--- src/rtl/mbus_tx_sequencer.sv ---
// MBus transmit sequencer: buffers message words, sends them as one MBus
// message with per-word handshakes, and re-sends the whole message on failure.
`timescale 1ns/1ps
`ifndef DATA_WIDTH
`define DATA_WIDTH 32
`endif
`ifndef ADDR_WIDTH
`define ADDR_WIDTH 32
`endif

module mbus_tx_sequencer #(
  parameter int BUF_DEPTH = 4,
  parameter int MAX_RETRY = 3
) (
  input  logic                             CLK,
  input  logic                             RESET,
  input  logic [`DATA_WIDTH-1:0]           WR_DATA,
  input  logic                             WR_EN,
  output logic [$clog2(BUF_DEPTH+1)-1:0]   COUNT,
  output logic                             FULL,
  input  logic                             START,
  input  logic [`ADDR_WIDTH-1:0]           START_ADDR,
  input  logic                             START_PRIORITY,
  output logic                             BUSY,
  output logic                             DONE,
  output logic                             FAIL,
  output logic [`ADDR_WIDTH-1:0]           TX_ADDR,
  output logic [`DATA_WIDTH-1:0]           TX_DATA,
  output logic                             TX_REQ,
  output logic                             TX_PEND,
  output logic                             TX_PRIORITY,
  input  logic                             TX_ACK,
  input  logic                             TX_SUCC,
  input  logic                             TX_FAIL,
  output logic                             TX_RESP_ACK
);

  localparam int CNT_W = $clog2(BUF_DEPTH + 1);
  localparam int IDX_W = (BUF_DEPTH > 1) ? $clog2(BUF_DEPTH) : 1;
  localparam int RTY_W = (MAX_RETRY > 0) ? $clog2(MAX_RETRY + 1) : 1;
  localparam int DW    = `DATA_WIDTH;

  typedef enum logic [2:0] {
    S_IDLE,
    S_SEND,
    S_ACKD,
    S_RESULT,
    S_RESP
  } state_t;

  state_t           state;
  logic [DW-1:0]    buf_mem [BUF_DEPTH];
  logic [IDX_W-1:0] idx;
  logic [RTY_W-1:0] retry;
  logic             res_fail;

  logic             wr_ok;
  logic [CNT_W-1:0] cnt_wr;
  logic [IDX_W-1:0] idx_nxt;
  logic             more_words;
  logic             pend_nxt;
  logic [DW-1:0]    word0;
  logic             resp_in;
  logic             resp_state;

  // Next-word bookkeeping and write acceptance; a write is accepted only when idle and not full
  always_comb begin
    wr_ok      = (state == S_IDLE) && WR_EN && !FULL;
    cnt_wr     = COUNT + CNT_W'(wr_ok);
    idx_nxt    = idx + IDX_W'(1);
    more_words = (CNT_W'(idx) + CNT_W'(1)) < COUNT;
    pend_nxt   = (CNT_W'(idx) + CNT_W'(2)) < COUNT;
    // A write landing in the START cycle into an empty buffer is not in buf_mem yet
    word0      = (COUNT == '0) ? WR_DATA : buf_mem[0];
    resp_in    = TX_SUCC | TX_FAIL;
    resp_state = (state == S_SEND) || (state == S_ACKD) || (state == S_RESULT);
  end

  // Message word storage; contents are discarded logically by clearing COUNT
  always_ff @(posedge CLK) begin
    if (wr_ok) begin
      buf_mem[COUNT[IDX_W-1:0]] <= WR_DATA;
    end
  end

  // Sequencer FSM with registered bus and status outputs
  always_ff @(posedge CLK) begin
    if (RESET) begin
      state       <= S_IDLE;
      COUNT       <= '0;
      FULL        <= 1'b0;
      BUSY        <= 1'b0;
      DONE        <= 1'b0;
      FAIL        <= 1'b0;
      TX_REQ      <= 1'b0;
      TX_PEND     <= 1'b0;
      TX_PRIORITY <= 1'b0;
      TX_RESP_ACK <= 1'b0;
      TX_ADDR     <= '0;
      TX_DATA     <= '0;
      idx         <= '0;
      retry       <= '0;
    end else begin
      DONE <= 1'b0;
      FAIL <= 1'b0;
      if (resp_state && resp_in) begin
        // Message result can arrive at any point, including mid-message
        TX_REQ      <= 1'b0;
        res_fail    <= TX_FAIL;
        TX_RESP_ACK <= 1'b1;
        state       <= S_RESP;
      end else begin
        case (state)
          S_IDLE: begin
            COUNT <= cnt_wr;
            FULL  <= (int'(cnt_wr) == BUF_DEPTH);
            if (START) begin
              if (cnt_wr == '0) begin
                FAIL <= 1'b1;
              end else begin
                idx         <= '0;
                retry       <= '0;
                BUSY        <= 1'b1;
                TX_REQ      <= 1'b1;
                TX_ADDR     <= START_ADDR;
                TX_PRIORITY <= START_PRIORITY;
                TX_DATA     <= word0;
                TX_PEND     <= (cnt_wr != CNT_W'(1));
                state       <= S_SEND;
              end
            end
          end
          S_SEND: begin
            if (TX_ACK) begin
              TX_REQ <= 1'b0;
              state  <= S_ACKD;
            end
          end
          S_ACKD: begin
            if (!TX_ACK) begin
              if (more_words) begin
                idx     <= idx_nxt;
                TX_REQ  <= 1'b1;
                TX_DATA <= buf_mem[idx_nxt];
                TX_PEND <= pend_nxt;
                state   <= S_SEND;
              end else begin
                state <= S_RESULT;
              end
            end
          end
          S_RESULT: begin
            state <= S_RESULT;
          end
          S_RESP: begin
            if (!resp_in) begin
              TX_RESP_ACK <= 1'b0;
              if (!res_fail) begin
                DONE  <= 1'b1;
                COUNT <= '0;
                FULL  <= 1'b0;
                BUSY  <= 1'b0;
                state <= S_IDLE;
              end else if (int'(retry) < MAX_RETRY) begin
                retry   <= retry + RTY_W'(1);
                idx     <= '0;
                TX_REQ  <= 1'b1;
                TX_DATA <= buf_mem[0];
                TX_PEND <= (COUNT != CNT_W'(1));
                state   <= S_SEND;
              end else begin
                FAIL  <= 1'b1;
                COUNT <= '0;
                FULL  <= 1'b0;
                BUSY  <= 1'b0;
                state <= S_IDLE;
              end
            end
          end
          default: state <= S_IDLE;
        endcase
      end
    end
  end

endmodule
--- config.mk ---
export PLATFORM = ihp-sg13g2
export DESIGN_NAME = mbus_tx_sequencer
export DESIGN_NICKNAME = d
export VERILOG_FILES = /design/src/rtl/mbus_tx_sequencer.sv
export SDC_FILE = /design/constraint.sdc
export NUM_CORES = 1
export LEC_CHECK = 0
export BUFFER_PORTS_ARGS = -buffer_cell sg13g2_buf_1
export CAP_MARGIN = 10
export CORE_MARGIN = 20
export CORE_UTILIZATION = 52
export DETAILED_ROUTE_END_ITERATION = 10
export MAX_ROUTING_LAYER = Metal4
export PLACE_DENSITY = 0.78
export SLEW_MARGIN = 15
export SYNTH_ARGS = -nofsm -noshare
export SYNTH_HDL_FRONTEND = slang
export SYNTH_SLANG_ARGS = --single-unit
--- constraint.sdc ---
create_clock -name CLK -period 1.1 [get_ports CLK]
set_input_delay 0.165 -clock CLK [delete_from_list [all_inputs] [get_ports CLK]]
set_output_delay 0.165 -clock CLK [all_outputs]
set_load 0.005 [all_outputs]
* After elaboration in Yosys (flattened, before gate mapping)
Memories as Yosys holds them, arrays and structs flattened.
Index checks and enable logic that the tools add are counted.
** Cells by class
- Bitwise operators :: 5
- $add $sub $neg :: 5
- Multiplexer cells :: 69
- Multiply operators :: 0
- Equality and inequality tests :: 22
- Shift operators :: 0
- $lt $le $gt $ge :: 3
- Reduce and logical (&&, ||, !) cells :: 25
- Divide/modulo/power cells :: 0
** Operators by type and width (count)
- two-way mux 32 bit :: 8
- one-hot mux 32 bit (3 select lines) :: 1
- two-way mux 1 bit :: 31
- two-way mux 3 bit :: 9
- two-way mux 2 bit :: 11
- AND reduction 9 bit :: 2
- inequality test 2 bit (second input constant) :: 8
- one-hot mux 3 bit (5 select lines) :: 1
- AND reduction 5 bit :: 2
- logical NOT 3 bit :: 3
- inequality test 3 x 2 -> 1 bit (second input constant) :: 3
- inequality test 3 bit (second input constant) :: 3
- AND reduction 4 bit :: 2
- AND reduction 7 bit :: 1
- == test 3 x 2 -> 1 bit (second input constant) :: 2
- == test 3 bit (second input constant) :: 2
- less-than comparator 3 bit :: 2
- inequality test 3 x 1 -> 1 bit (second input constant) :: 2
- one-hot mux 1 bit (2 select lines) :: 3
- one-hot mux 2 bit (3 select lines) :: 1
- one-hot mux 3 bit (2 select lines) :: 1
- AND reduction 6 bit :: 1
- adder 2 x 1 -> 2 bit (second input constant) :: 2
- inverter 1 bit :: 4
- other kinds (19) :: 24
** Storage, ports and cells
- Latch bits :: 0
- Bits in writable memories :: 128
- Memories kept :: 1
- Flip-flop bits (word level) :: 83
- Output and inout port bits :: 75
- Logic and storage cells :: 146
- ROM bits :: 0
- Bits of input ports :: 72
** Memories
- buf_mem :: words 4, width 32, read ports 2, clocked after Yosys merged registers in 0, write ports 1, RTL line 52 : logic [DW-1:0] buf_mem [BUF_DEPTH];

* Longest topological paths before layout
Gate-level depths: netlist of the first run.
- Depth in word-level cells :: 9
- Depth in mapped cells :: 10
- Depth with buffers taken out :: 6

* Least setup slack after synthesis of the first run
No wires, ideal clock.
- Path type :: reg-to-reg
- Start :: register state[1]
- End :: register TX_DATA[17]
- Arrival time :: 1.085 ns
- Setup time :: 0.128 ns
- Slack :: -0.113 ns
- Required time :: 0.972 ns
- Clock period less this slack :: 1.213 ns
- Path buffers :: 4
- Stages on the path, launching flop included :: 11
- Cell sequence :: dfrbpq_1 buf_8 nor2b_1 buf_8 and4_1 buf_2 buf_2 a221oi_1 o21ai_1 nor2_2 nor3_2
** Between the ends
- Word-level cells in the longest chain between the ends :: 7
- Elaborated cells between the ends (all ways) :: 23
- Those cells by class :: add/sub: 1; eq/ne: 11; mux: 1; bitwise: 1; reduce/logical: 9
** RTL lines
- start, declared :: RTL line 51 : state_t state;
- start signal, assigned :: RTL line 89 : state <= S_IDLE;
- start signal, assigned :: RTL line 111 : state <= S_RESP;
- start signal, assigned :: RTL line 129 : state <= S_SEND;
- logical NOT 3 bit :: RTL line 68, 113
- logical AND 1 bit (2 in series) :: RTL line 68 : wr_ok = (state == S_IDLE) && WR_EN && !FULL;
- adder 3 x 1 -> 3 bit :: RTL line 69 : cnt_wr = COUNT + CNT_W'(wr_ok);
- logical NOT 3 bit :: RTL line 118 : if (cnt_wr == '0) begin
- inequality test 2 bit (no source line)
- AND reduction 9 bit (no source line)
- end signal, assigned :: RTL line 127 : TX_DATA <= word0;
- end signal, assigned :: RTL line 144 : TX_DATA <= buf_mem[idx_nxt];
- end signal, assigned :: RTL line 168 : TX_DATA <= buf_mem[0];
- end, declared :: RTL line 28 : output logic [`DATA_WIDTH-1:0] TX_DATA,
Several ways; a longest one is shown, not always the timed one.
A chain may end at the register's enable or synchronous reset.

* Worst setup path after layout of the first run
- Start :: register state[1]
- End :: register TX_DATA[24]
The elaborated chain is that of the path after synthesis.

==> flow_results.org, run 1 <==
** Synth
- Yosys attributes the largest share of cell area to dfrbpq_1, mux2_1, nor2_2.
- Cell area after technology mapping :: 0.0189 mm²
- The number of different library cells used by synthesis comes to 39.
- Cells after Synth :: 919
- Area leader, netlist :: dfrbpq_1
- Most common library cells after synthesis :: dfrbpq_1, mux2_1, nand2_1, nor2_2, a21oi_1
- Most frequent cell after synthesis :: dfrbpq_1
- Top FF cell, synth :: dfrbpq_1
- After synthesis, flip-flops and latches occupy 54.6% of the total area.
- Number of storage elements in the synthesis netlist :: 211
- The top cell type by area accounts for 54.6% of the synthesized area.
- For this run, the number of Yosys warnings is 1.
- After synthesis, the mean cell area works out to 20.6 µm².

** Setup path
- Crit path capture type :: flop
- The critical path is of the reg2reg type.
- Critical path launch point type :: flop
- The critical path ends at TX_DATA[24]$_SDFFE_PP0P_.
- CP max FO :: 6
- Setup slack on the worst reg-to-reg path comes out at -0.23 ns.
- The number of cells on the worst reg-to-reg path is 9.
- Worst Setup SP :: state[1]$_SDFFE_PP0P_
- Reg-to-Reg End :: TX_DATA[24]$_SDFFE_PP0P_
- Data arrival time at the worst-slack endpoint :: 1.50 ns
- Required time worst endpoint :: 1.27 ns
- Reg-to-Reg Start :: state[1]$_SDFFE_PP0P_

** Power and ir drop
- Share of total power consumed by net switching :: 22.8%
- Power share of the sequential group :: 51.0%
- After layout, the design draws a total of 30.4 mW.
- Highest ir drop seen on vdd :: 9450 µV
- Cell internal pwr :: 23.5 mW
- Switching pwr :: 6.91 mW
- Static leakage :: 815 nW
- Power share of the combinational group :: 28.0%
- The clock network burns 20.9% of the power.
- Cell Pwr Density :: 1170 mW/mm²

** Global routing
- Global-route usage over all layers :: 12.5%
- Entering global routing, the biggest net connects 9 pins.
- Global route overflow :: 0
- The via count of the first global-routing pass came to 8513.
- The initial antenna violation count was 0.
- The first global-routing pass estimated 57700 µm of wire.

** Hold path
- Classification of the worst-slack hold path :: in2reg
- The worst hold path begins at START_ADDR[28].

** Die
- 147 I/O pins were placed.
- Across the placement rows, the number of tap cells is 0.
- In this run the standard cell core region covers 0.0353 mm².
- In this run the horizontal extent of the chip is 231 µm.
- Measured along the y axis, the die boundary spans 231 µm.
- Total number of placement rows :: 49
- Starting density of the core :: 53.6%
- Die Outline Area :: 0.0533 mm²

** Clocking
- The clock drives 211 sinks.
- CTS max path bufs :: 3
- CTS Root Cell :: buf_8
- TritonCTS Buffers :: 32
- Clock tree from TritonCTS :: built
- Clock-pin slew was measured on the worst setup and hold paths at 0.03 ns.
- The H-tree was split into 2 levels.
- Clock latency of the later-clocked register in the worst-skew pair :: 0.30 ns

** STA
- Slew at the pin with the worst max-slew slack :: 0.212 ns
- Max-slew headroom at the worst pin :: 91.5%
- Setup repair after global routing could not meet its margin everywhere.
- Setup violations remaining at the end of the flow were counted as 204.
- Pins over their fanout limit :: 0
- The final critical path takes up 121% of the cycle.
- Max-slew violation count :: 0
- For the final routed database, the setup TNS stands at -26.73 ns.
- Timing would allow up to 0.751 GHz.
- The count of final hold-check violations was 0.
- Max Clock Skew :: 0.00524 ns
- Hold is met by 0.0356 ns.
- Once routing completed, OpenROAD measured the worst setup slack at -0.231 ns.
- Final min period :: 1.33 ns

** Run status
- Status :: finished, violations left
- The checks that failed: negative setup slack.

** Place
- The number of placed instances, taps included, is 1380.
- DP Area :: 0.0228 mm²
- At the end of routability-driven placement, the weighted congestion stood at 0.674.
- Before CTS, the worst setup slack after placement is -0.290 ns.
- Summed over all nets, the half-perimeter wirelength after detailed placement is 28400 µm.
- PortBufs :: 146

** Final layout
- 0 antenna diodes ended up in the layout.
- In the final design database the tool counted 1515 nets.
- Finished Layout Cells :: 1443
- Layout cell share with drive strength beyond 1 :: 24.0%
- Synth-to-Final Area Change :: 37.1%
- Final cell utilization of the core :: 73.5%
- Post-route cell area :: 0.0260 mm²

** Job
- Max-capacitance violation count :: 0

** Route
- The count of nets left with antenna violations once routing finished came out at 0.
- Detailed-route wire length per cell :: 27.1 µm
- Final WL :: 39100 µm
- Number of iterations in the first detailed-routing pass :: 5
- DR vias/cell :: 5.64
- DRC violation count after routing :: 0
- Violation count after the first detailed-routing iteration :: 515
- Via count of the routed design :: 8141
routing by layer:
metal   vias to the layer above  routed length, µm  track usage (%)  part of all wire, %
Metal5                        -                  0                -                    0
Metal4                        0               1130           0.0488                  2.9
Metal3                      211              16300             13.9                   42
Metal2                     3712              21700             23.2                   55
Metal1                     4218                  -                -                    -
worst min-delay path by stage:
stage                                to  slack, ns  depth (start not counted)
6_report       TX_ADDR[28]$_SDFFE_PP0P_       0.04                          3
5_1_grt        TX_ADDR[29]$_SDFFE_PP0P_      0.004                          3
4_1_cts        TX_ADDR[28]$_SDFFE_PP0P_      0.007                          3
3_5_place_dp    TX_ADDR[8]$_SDFFE_PP0P_       0.29                          2
3_3_place_gp   TX_ADDR[15]$_SDFFE_PP0P_       0.28                          2
2_1_floorplan   TX_ADDR[0]$_SDFFE_PP0P_       0.27                          2
kinds of logic after synthesis:
logic type	count (synthesis)	synth area share (%)
AND/OR/NAND/NOR	287	15.4
buffers and inverters	116	6.44
flip-flops	211	54.6
multiplexers	161	15.4
other	1	0.0383
AO/OA/AOI/OAI	141	7.88
XOR/XNOR	2	0.153
power by group through the flow:
| stage | Combinational, mW | Clock, mW | Sequential (mW) |
|---|---|---|---|
| finish | 8.52 | 6.35 | 15.5 |
| global route | 9.18 | 6.65 | 15.7 |
| CTS | 7.60 | 6.41 | 15.5 |
| detailed placement | 7.11 | 0 | 15.6 |
| global placement | 6.96 | 0 | 15.5 |
| floorplan | 4.92 | 0 | 15.2 |
cell type report:
type,instances,area (µm²)
clock buffers,34,1430
fillers,1432,9340
inverters,40,238
multi-input cells,591,7690
flip-flops and latches,211,10300
tie cells,211,1530
repair buffers,356,4710
flip-flops by register name, summed over array words and instances (netlist names), 2 cells and up:
register  flops
TX_DATA      32
state         3
idx           2
buf_mem     128
TX_ADDR      32
retry         2
COUNT         3
critical path: stages (launching register included):
cell	delay, ns
dfrbpq_2	0.25
buf_2	0.12
a21oi_2	0.04
a221oi_1	0.17
buf_2	0.13
and3_2	0.19
buf_8	0.11
buf_1	0.08
nor2_2	0.03
nor3_2	0.09
timing repair:
action / CTS / global route
pin swaps: 33 / 57
hold buffers: 0 / 0
setup endpoints to repair: 206 / 206
resized for setup: 54 / 131
setup buffers: 13 / 17
layout by cell type, fill, tap and decap left out, types with 32 or more instances in the layout:
cell,netlist,routed
inv_1,38,37
buf_1,24,227
mux2_1,160,160
and3_1,34,32
nand2_1,85,52
buf_16,3,56
o21ai_1,48,48
dfrbpq_1,211,204
nor3_2,32,35
nand2_2,2,35
nor2_2,62,69
buf_8,12,62
a221oi_1,36,36
tiehi,1,211
No activity file was read; power rests on OpenSTA's default activity.
==> inputs of run 2 (changes only) <==
--- a/config.mk
+++ b/config.mk
@@ -5,13 +5,15 @@
 export SDC_FILE = /design/constraint.sdc
 export NUM_CORES = 1
 export LEC_CHECK = 0
+export ABC_AREA = 1
 export BUFFER_PORTS_ARGS = -buffer_cell sg13g2_buf_1
 export CAP_MARGIN = 10
 export CORE_MARGIN = 20
-export CORE_UTILIZATION = 52
+export CORE_UTILIZATION = 53
+export CTS_BUF_LIST = sg13g2_buf_4
 export DETAILED_ROUTE_END_ITERATION = 10
 export MAX_ROUTING_LAYER = Metal4
-export PLACE_DENSITY = 0.78
+export PLACE_DENSITY = 0.79
 export SLEW_MARGIN = 15
 export SYNTH_ARGS = -nofsm -noshare
 export SYNTH_HDL_FRONTEND = slang
==> flow_results.org, run 2 <==
** Clocking
- The tree is rooted in a buf_4.
- Clock sink total :: 211
- CTS built an H-tree with a depth of 3.
- Clock latency of the later-clocked register in the worst-skew pair :: 0.40 ns
- After clock tree synthesis, the clock-pin slew on the worst setup and hold paths is 0.06 ns.
- Counting along the longest clock path gives a buffer depth of 3.
- TritonCTS built the clock tree.
- TritonCTS created 46 clock buffers.

** Synth
- Synthesis inferred 211 register bits.
- Top FF cell, synth :: dfrbpq_1
- By area the synthesized netlist is led by dfrbpq_1, o21ai_1, nand2_1.
- Of the post-synthesis cell area, the dominant cell type holds 54.9%.
- Most frequent cell after synthesis :: nand2_1
- Averaged over all synthesized cells, the footprint is 15.5 µm².
- Cells after Synth :: 1212
- After synthesis the cells add up to 0.0188 mm².
- Area leader, netlist :: dfrbpq_1
- For this run, the number of Yosys warnings is 1.
- Distinct cells, synth :: 25
- Part of the Yosys area used for sequential elements :: 54.9%
- Most common library cells after synthesis :: nand2_1, dfrbpq_1, o21ai_1, inv_1, a21oi_1

** Power and ir drop
- Cell Pwr Density :: 1240 mW/mm²
- Power share of the combinational group :: 41.6%
- In this run the power spent charging and discharging nets is 10.5 mW.
- The internal portion of the total power is 22.9 mW.
- Clock share of power :: 11.6%
- Net switching is 31.5% of the power.
- In this run the static leakage power is 732 nW.
- Registers are responsible for 46.9% of the overall power.
- Highest ir drop seen on vdd :: 29700 µV

** Global routing
- The first global-routing pass estimated 73100 µm of wire.
- Global route overflow :: 0
- The via count of the first global-routing pass is 10400.
- Global-route usage over all layers :: 16.6%
- The initial antenna violation count was 0.
- Entering global routing, the biggest net connects 9 pins.

** Die
- The floorplan step defined a core boundary enclosing 0.0349 mm².
- Pin placement for this block handled 147 I/O pins.
- Width of the die :: 229 µm
- The floorplan has 49 rows.
- Die outline height :: 229 µm
- Starting density of the core :: 54.1%
- Across the placement rows, the number of tap cells is 0.
- Die Outline Area :: 0.0522 mm²

** Route
- Using the TritonRoute via totals, the vias-per-cell ratio works out to 6.13.
- For this run, the detailed router's first-pass iteration total came to 5.
- The detail route stage leaves a number of antenna-violating nets equal to 0.
- Via count of the routed design :: 11600
- The routed design has 56400 µm of wire.
- DRC violation count after routing :: 0
- Violation count after the first detailed-routing iteration :: 1204
- Detailed-route wire length per cell :: 29.8 µm

** Setup path
- Crit path capture type :: flop
- Along the worst path, the maximum fanout reaches 8.
- Data on the critical path arrives at its endpoint at 1.97 ns.
- Worst reg2reg setup slack :: -0.62 ns
- Measured in cells, the most critical reg-to-reg path has a length of 13.
- In this run the critical register-to-register path is launched from state[1]$_SDFFE_PP0P_.
- The worst register-to-register path ends at TX_PEND$_SDFFE_PP0P_.
- Critical path launch point type :: flop
- The signal on the critical path passes through nor3_2 > nand4_1 > nand2_1 > nand2_2 > nand2_2 > nand2_2 > nand2_2 > nand4_1 > buf_8 > buf_16 > nand2_2 > nand2_2 > nor2b_1.
- The slowest stage of the critical path is the nand4_1 cell.
- Cell with the most instances on the worst path :: nand2_2
- Critical path's largest stage delay :: 0.23 ns
- Setup CP Type :: reg2reg
- At the worst endpoint, the required time is 1.34 ns.

** Final layout
- Number of filler instances in the final layout :: 1320
- The number of antenna diodes in the final layout is 0.
- From synthesis to final layout, the design area changed by 42.8%.
- Leaving out fill and tap cells, the most frequent cell in the layout is buf_1.
- Summing all multi-input logic gate instances after layout gives 0.00726 mm².
- The post-route netlist has 17.5% of its cells at a drive strength greater than 1.
- For this run, the post-layout net count is 1940.
- Leading cell types in the layout, fill and taps excluded :: buf_1, tiehi, dfrbpq_1, nand2_1, o21ai_1
- Excluding fillers, the count of instances in the completed layout stands at 1888.
- Seq. cell area :: 0.0103 mm²
- The register with the most flip-flops in the layout has 128 of them.

** STA
- Timing-limited maximum frequency :: 0.580 GHz
- The total count of max-transition violations in the final report is 0.
- Slew at the pin with the worst max-slew slack :: 0.254 ns
- Unrepaired setup endpoints after global routing :: true
- Max Clock Skew :: 0.0293 ns
- Final min period :: 1.72 ns
- The count of final hold-check violations is 0.
- Final cycle utilization of the critical path :: 157%
- Final worst slack :: -0.625 ns
- Max-slew headroom at the worst pin :: 89.9%
- Setup violations remaining at the end of the flow were counted as 208.
- The number of max-fanout violations in the final report was 0.

** Place
- Final estimated routing congestion in global placement :: 0.639
- Timing analysis after detailed placement gives a worst setup slack of -0.457 ns.
- Post-Place Cells :: 1745
- PortBufs :: 146
- Once detailed placement completed, the half-perimeter wirelength came to 33700 µm.

** Hold path
- The path with the worst hold slack has its endpoint at TX_ADDR[13]$_SDFFE_PP0P_.
- In this run the worst hold path is classified as in2reg.
- Number of instances on the worst hold path :: 3
- In this run the most critical hold path is launched from START_ADDR[13].

** Run status
- The flow ran to the end, but the final reports show violations.
- Failing checks :: negative setup slack

** Job
- The tool flagged a number of max-cap violations equal to 0.
[run 2: cell count changes after synthesis, moves of 31 or more]
| cell | previous run | this run |
|---|---|---|
| and3_1 | 34 | 0 |
| nor2b_1 | 3 | 42 |
| nand2_1 | 85 | 236 |
| mux2_1 | 160 | 0 |
| nor3_2 | 32 | 1 |
| a22oi_1 | 7 | 53 |
| nor2_2 | 62 | 1 |
| inv_1 | 38 | 132 |
| nand4_1 | 4 | 40 |
| o21ai_1 | 48 | 194 |
| buf_1 | 24 | 71 |
[run 2: final cells by class]
class,count,area share (%)
sequential,211,38.4
multi-input combinational,773,27.0
timing repair buffer,492,23.0
tie,211,5.69
inverter,133,2.76
clock buffer,49,2.64
clock inverter,19,0.472
[run 2: power groups by stage]
stage | Clock, mW | Sequential (mW) | Combinational (mW)
6_report | 3.88 | 15.7 | 13.9
5_1_grt | 4.14 | 15.8 | 14.9
2_1_floorplan | 0 | 15.3 | 6.36
3_5_place_dp | 0 | 15.6 | 10.0
3_3_place_gp | 0 | 15.5 | 9.66
4_1_cts | 3.66 | 15.5 | 11.6
[run 2: cell families (layout without fill, tap and decap cells)]
| family | Yosys count | after routing | share of synthesized area (%) |
|---|---|---|---|
| buffers and inverters | 227 | 693 | 8.27 |
| AO/OA/AOI/OAI | 355 | 355 | 18.6 |
| AND/OR/NAND/NOR | 418 | 418 | 18.3 |
| other | 1 | 211 | 0.0385 |
| flip-flops | 211 | 211 | 54.9 |
[run 2: stage by stage]
| step | setup TNS (ns) | utilization, % | total power, mW | instance area [µm²] | hold slack [ns] |
|---|---|---|---|---|---|
| floorplan | -19.06 | - | 21.7 | 20600 | 0.237 |
| global placement | -51.92 | 66.7 | 25.2 | 23200 | 0.273 |
| detailed placement | -57.32 | 66.7 | 25.6 | 23200 | 0.277 |
| CTS | -50.10 | 73.7 | 30.7 | 25700 | 0.00125 |
| global route | -72.78 | 77.2 | 34.9 | 26900 | -0.0267 |
| finish | -54.74 | 77.2 | 33.5 | 26900 | 0.0226 |
[run 2: worst max path at each step]
stage | start | to | slack (ns) | depth (start not counted)
floorplan | state[2]$_SDFFE_PP0P_ | TX_DATA[10]$_SDFFE_PP0P_ | -0.33 | 15
global placement | WR_EN | TX_DATA[29]$_SDFFE_PP0P_ | -0.41 | 13
detailed placement | WR_EN | retry[0]$_SDFFE_PP0P_ | -0.46 | 13
CTS | state[2]$_SDFFE_PP0P_ | TX_DATA[12]$_SDFFE_PP0P_ | -0.38 | 9
global route | state[1]$_SDFFE_PP0P_ | TX_DATA[20]$_SDFFE_PP0P_ | -0.76 | 13
finish | state[1]$_SDFFE_PP0P_ | TX_PEND$_SDFFE_PP0P_ | -0.62 | 13
[run 2: worst max-delay path: cells and delay by family, from the launching register on]
kind	cells	cell delay (ns)
AND/OR/NAND/NOR	11	1.13
flip-flops	1	0.21
buffers and inverters	2	0.24
[run 2: repair_timing]
| action | 4_1_cts | 5_1_grt |
|---|---|---|
| setup buffers | 44 | 28 |
| gates resized for setup | 142 | 129 |
| hold endpoints to repair | 24 | 4 |
| hold buffers | 23 | 4 |
| pin swaps | 29 | 26 |
| endpoints found under the setup margin | 207 | 210 |
[run 2: routing by layer]
metal | track usage (%) | wire [µm]
Metal2 | 30.4 | 26700
Metal5 | - | 0
Metal3 | 18.3 | 22700
Metal4 | 0.660 | 6970
==> inputs of run 3 (changes only) <==
--- a/config.mk
+++ b/config.mk
@@ -9,7 +9,7 @@
 export BUFFER_PORTS_ARGS = -buffer_cell sg13g2_buf_1
 export CAP_MARGIN = 10
 export CORE_MARGIN = 20
-export CORE_UTILIZATION = 53
+export CORE_UTILIZATION = 55
 export CTS_BUF_LIST = sg13g2_buf_4
 export DETAILED_ROUTE_END_ITERATION = 10
 export MAX_ROUTING_LAYER = Metal4
==> constraint.sdc (replaced) <==
create_clock -name CLK -period 1.68 [get_ports CLK]
set_input_delay 0.252 -clock CLK [delete_from_list [all_inputs] [get_ports CLK]]
set_output_delay 0.252 -clock CLK [all_outputs]
set_load 0.005 [all_outputs]
==> flow_results.org, run 3 (synthesis gave the netlist of run 2 again) <==
** Run status
- Status :: completed

** STA
- The number of max-fanout violations in the final report was 0.
- The total count of max-transition violations in the final report is 0.
- Setup total negative slack on the finished layout was measured at 0 ns.
- Number of failing setup endpoints in the final timing report :: 0
- The count of final hold-check violations was 0.
- Measured against its own limit, the worst slew margin works out to 87.5%.
- Based on the critical path, the design can be clocked at up to 0.623 GHz.
- On the final layout, the worst clock skew is 0.0206 ns.
- Slew at the pin with the worst max-slew slack :: 0.313 ns
- Final cycle utilization of the critical path :: 95.6%
- Counting I/O delays and the setup requirement, the final critical path takes 1.61 ns.

** Die
- Die outline height :: 225 µm
- Std-Cell Core Area :: 0.0335 mm²
- Width of the die :: 225 µm
- Total number of placement rows :: 48
- For this design the top-level I/O count stands at 147.
- Die Outline Area :: 0.0507 mm²
- The flow inserted 0 tap cells.
- Once the floorplan was initialized, standard cells occupied 56.2% of the core.

** Global routing
- First-pass GRT wire length :: 61500 µm
- Global-route usage over all layers :: 14.0%
- Global route overflow :: 0
- Pin count of the biggest net entering global routing :: 9
- The initial antenna violation count came to 0.
- Via count of the first global-routing pass :: 9612

** Clocking
- For this design, the sink count on the clock tree is 211.
- CTS max path bufs :: 3
- Clock-pin slew was measured on the worst setup and hold paths at 0.05 ns.
- The H-tree generated during clock tree synthesis spans 3 levels.
- Clock latency on the worst-skew pair, taken at its later pin, is 0.38 ns.
- The root buffer cell chosen for the clock tree is buf_4.
- For this design, the CTS-stage hold fixing added 0 buffers.
- TritonCTS built the clock tree.
- Counting the buffers created by CTS gives 44.

** Route
- For this block, wires on Metal2 add up to 19500 µm.
- Number of iterations in the first detailed-routing pass :: 4
- DR vias/cell :: 5.55
- Summed over all nets, wire length on Metal4 after detailed routing comes to 1650 µm.
- Detailed routing placed a total of 18600 µm of wire on Metal3.
- Via count of the routed design :: 9579
- Detailed-route wire length per cell :: 23.1 µm
- Number of antenna-violating nets in the routed design :: 0
- DRC violation count after routing :: 0
- Final WL :: 39800 µm
- The first routing iteration left 496 violations.

** Final layout
- Number of flip-flops under the largest register name :: 128
- Net count reported at finish :: 1774
- Layout cell share with drive strength beyond 1 :: 8.11%
- Count of antenna diodes in the layout :: 0
- Number of filler instances in the final layout :: 1633
- Leaving out fill and tap cells, the most frequent cell in the layout is buf_1.
- Leading cell types in the layout, fill and taps excluded :: buf_1, nand2_1, tiehi, dfrbpq_1, o21ai_1
- Synth-to-Final Area Change :: 22.5%
- The finished cells cover 0.0231 mm².

** Setup path
- The number of buffers and inverters on the critical path is 8.
- Data on the critical path arrives at its endpoint at 1.84 ns.
- The worst setup path is captured at a flop.
- CP Cell Sequence :: nor3_2 > nand4_1 > nand2_1 > buf_1 > buf_1 > buf_1 > buf_1 > buf_1 > buf_1 > buf_1 > buf_1 > nand2_1 > a21oi_1
- In this run the worst path has a maximum fanout of 6.
- Among the stages of the critical path, the cell type that occurs most often is buf_1.
- Critical path's largest stage delay :: 0.22 ns
- Grouping stages by cell kind, the critical path spends the most delay in simple AND/OR/NAND/NOR gates.
- STA classifies the critical path startpoint as a flop.
- Setup CP Type :: reg2reg
- The slowest stage of the critical path is the nand4_1 cell.
- At the worst endpoint, the required time is 1.91 ns.

** Place
- Detailed placement ended at an HPWL of 31400 µm.
- DP Area :: 0.0221 mm²
- Final estimated routing congestion in global placement :: 0.716
- PortBufs :: 146

** Power and ir drop
- In this run the power density over the cells is 803 mW/mm².
- Combinational logic burns 32.5% of the power.
- Power share of the sequential group :: 54.9%
- Clock share of power :: 12.6%
- Highest ir drop seen on vdd :: 14900 µV
- The analysis attributes to net switching a power of 5.40 mW.
- Total power for the finished layout comes to 18.5 mW.
- The internal portion of the total power is 13.1 mW.
- Share of total power consumed by net switching :: 29.2%
- Static leakage :: 764 nW

** Job
- The tool flagged a number of max-cap violations equal to 0.

** Hold path
- Classification of the worst-slack hold path :: in2reg
[run 3: cell count changes in the layout (fill, tap and decap cells not counted), moves of 22 or more]
cell / before / now
buf_4: 83 / 61
dlygate4sd3_1: 27 / 0
buf_16: 32 / 0
nand2_2: 62 / 24
a21oi_1: 52 / 75
buf_1: 305 / 276
nand2_1: 198 / 236
a21oi_2: 24 / 1
buf_8: 51 / 11
[run 3: cell type report]
type | count | area [µm²] | area share (%)
multi-input cells | 773 | 6950 | 30.1
flip-flops and latches | 211 | 10300 | 44.8
clock inverters | 21 | 122 | 0.527
inverters | 133 | 728 | 3.15
clock buffers | 49 | 711 | 3.08
tie cells | 211 | 1530 | 6.63
repair buffers | 328 | 2700 | 11.7
[run 3: repair_timing]
action,CTS,global route
setup endpoints to repair,0,39
gates resized for setup,0,16
setup buffers,0,16
endpoints found under the hold margin,0,0
[run 3: layer usage]
metal | vias up | share of wire (%) | global-route usage, %
Metal1 | 5017 | - | -
Metal2 | 4284 | 49 | 23.9
Metal3 | 278 | 47 | 16.8
Metal4 | 0 | 4.2 | 0.371
Metal5 | - | 0 | -
[run 3: power by group through the flow]
stage | registers, mW | logic (mW) | clock network (mW)
finish | 10.2 | 6.03 | 2.33
global route | 10.3 | 6.71 | 2.56
CTS | 10.2 | 5.86 | 2.34
detailed placement | 10.2 | 5.82 | 0
global placement | 10.2 | 5.62 | 0
floorplan | 10.0 | 3.94 | 0
[run 3: worst paths after layout]
path / cells past startpoint / from / to / slack (ns)
worst max-delay path: 13 / state[0]$_SDFFE_PP0P_ / COUNT[1]$_SDFFE_PP0P_ / 0.07
worst min-delay path: 3 / TX_FAIL / res_fail$_DFFE_PP_ / 0.08
worst max register to register: 13 / state[0]$_SDFFE_PP0P_ / COUNT[1]$_SDFFE_PP0P_ / 0.07
worst min register to register: 1 / res_fail$_DFFE_PP_ / DONE$_SDFF_PP0_ / 0.26
[run 3: through the flow]
stage / cells / setup slack, ns / utilization (%) / hold slack, ns
2_1_floorplan: 1422 / 0.228 / - / 0.237
3_3_place_gp: 1639 / 0.0794 / 65.8 / 0.248
3_5_place_dp: 1640 / -0.0369 / 65.8 / 0.249
4_1_cts: 1710 / 0.0313 / 68.3 / 0.0568
5_1_grt: 1726 / -0.0791 / 68.8 / 0.0203
6_report: 1726 / 0.0741 / 68.8 / 0.0756
[run 3: worst min-delay path, cell delays in order]
cell and delay, ns:
buf_1 0.06, nor2_1 0.07, a21oi_1 0.04
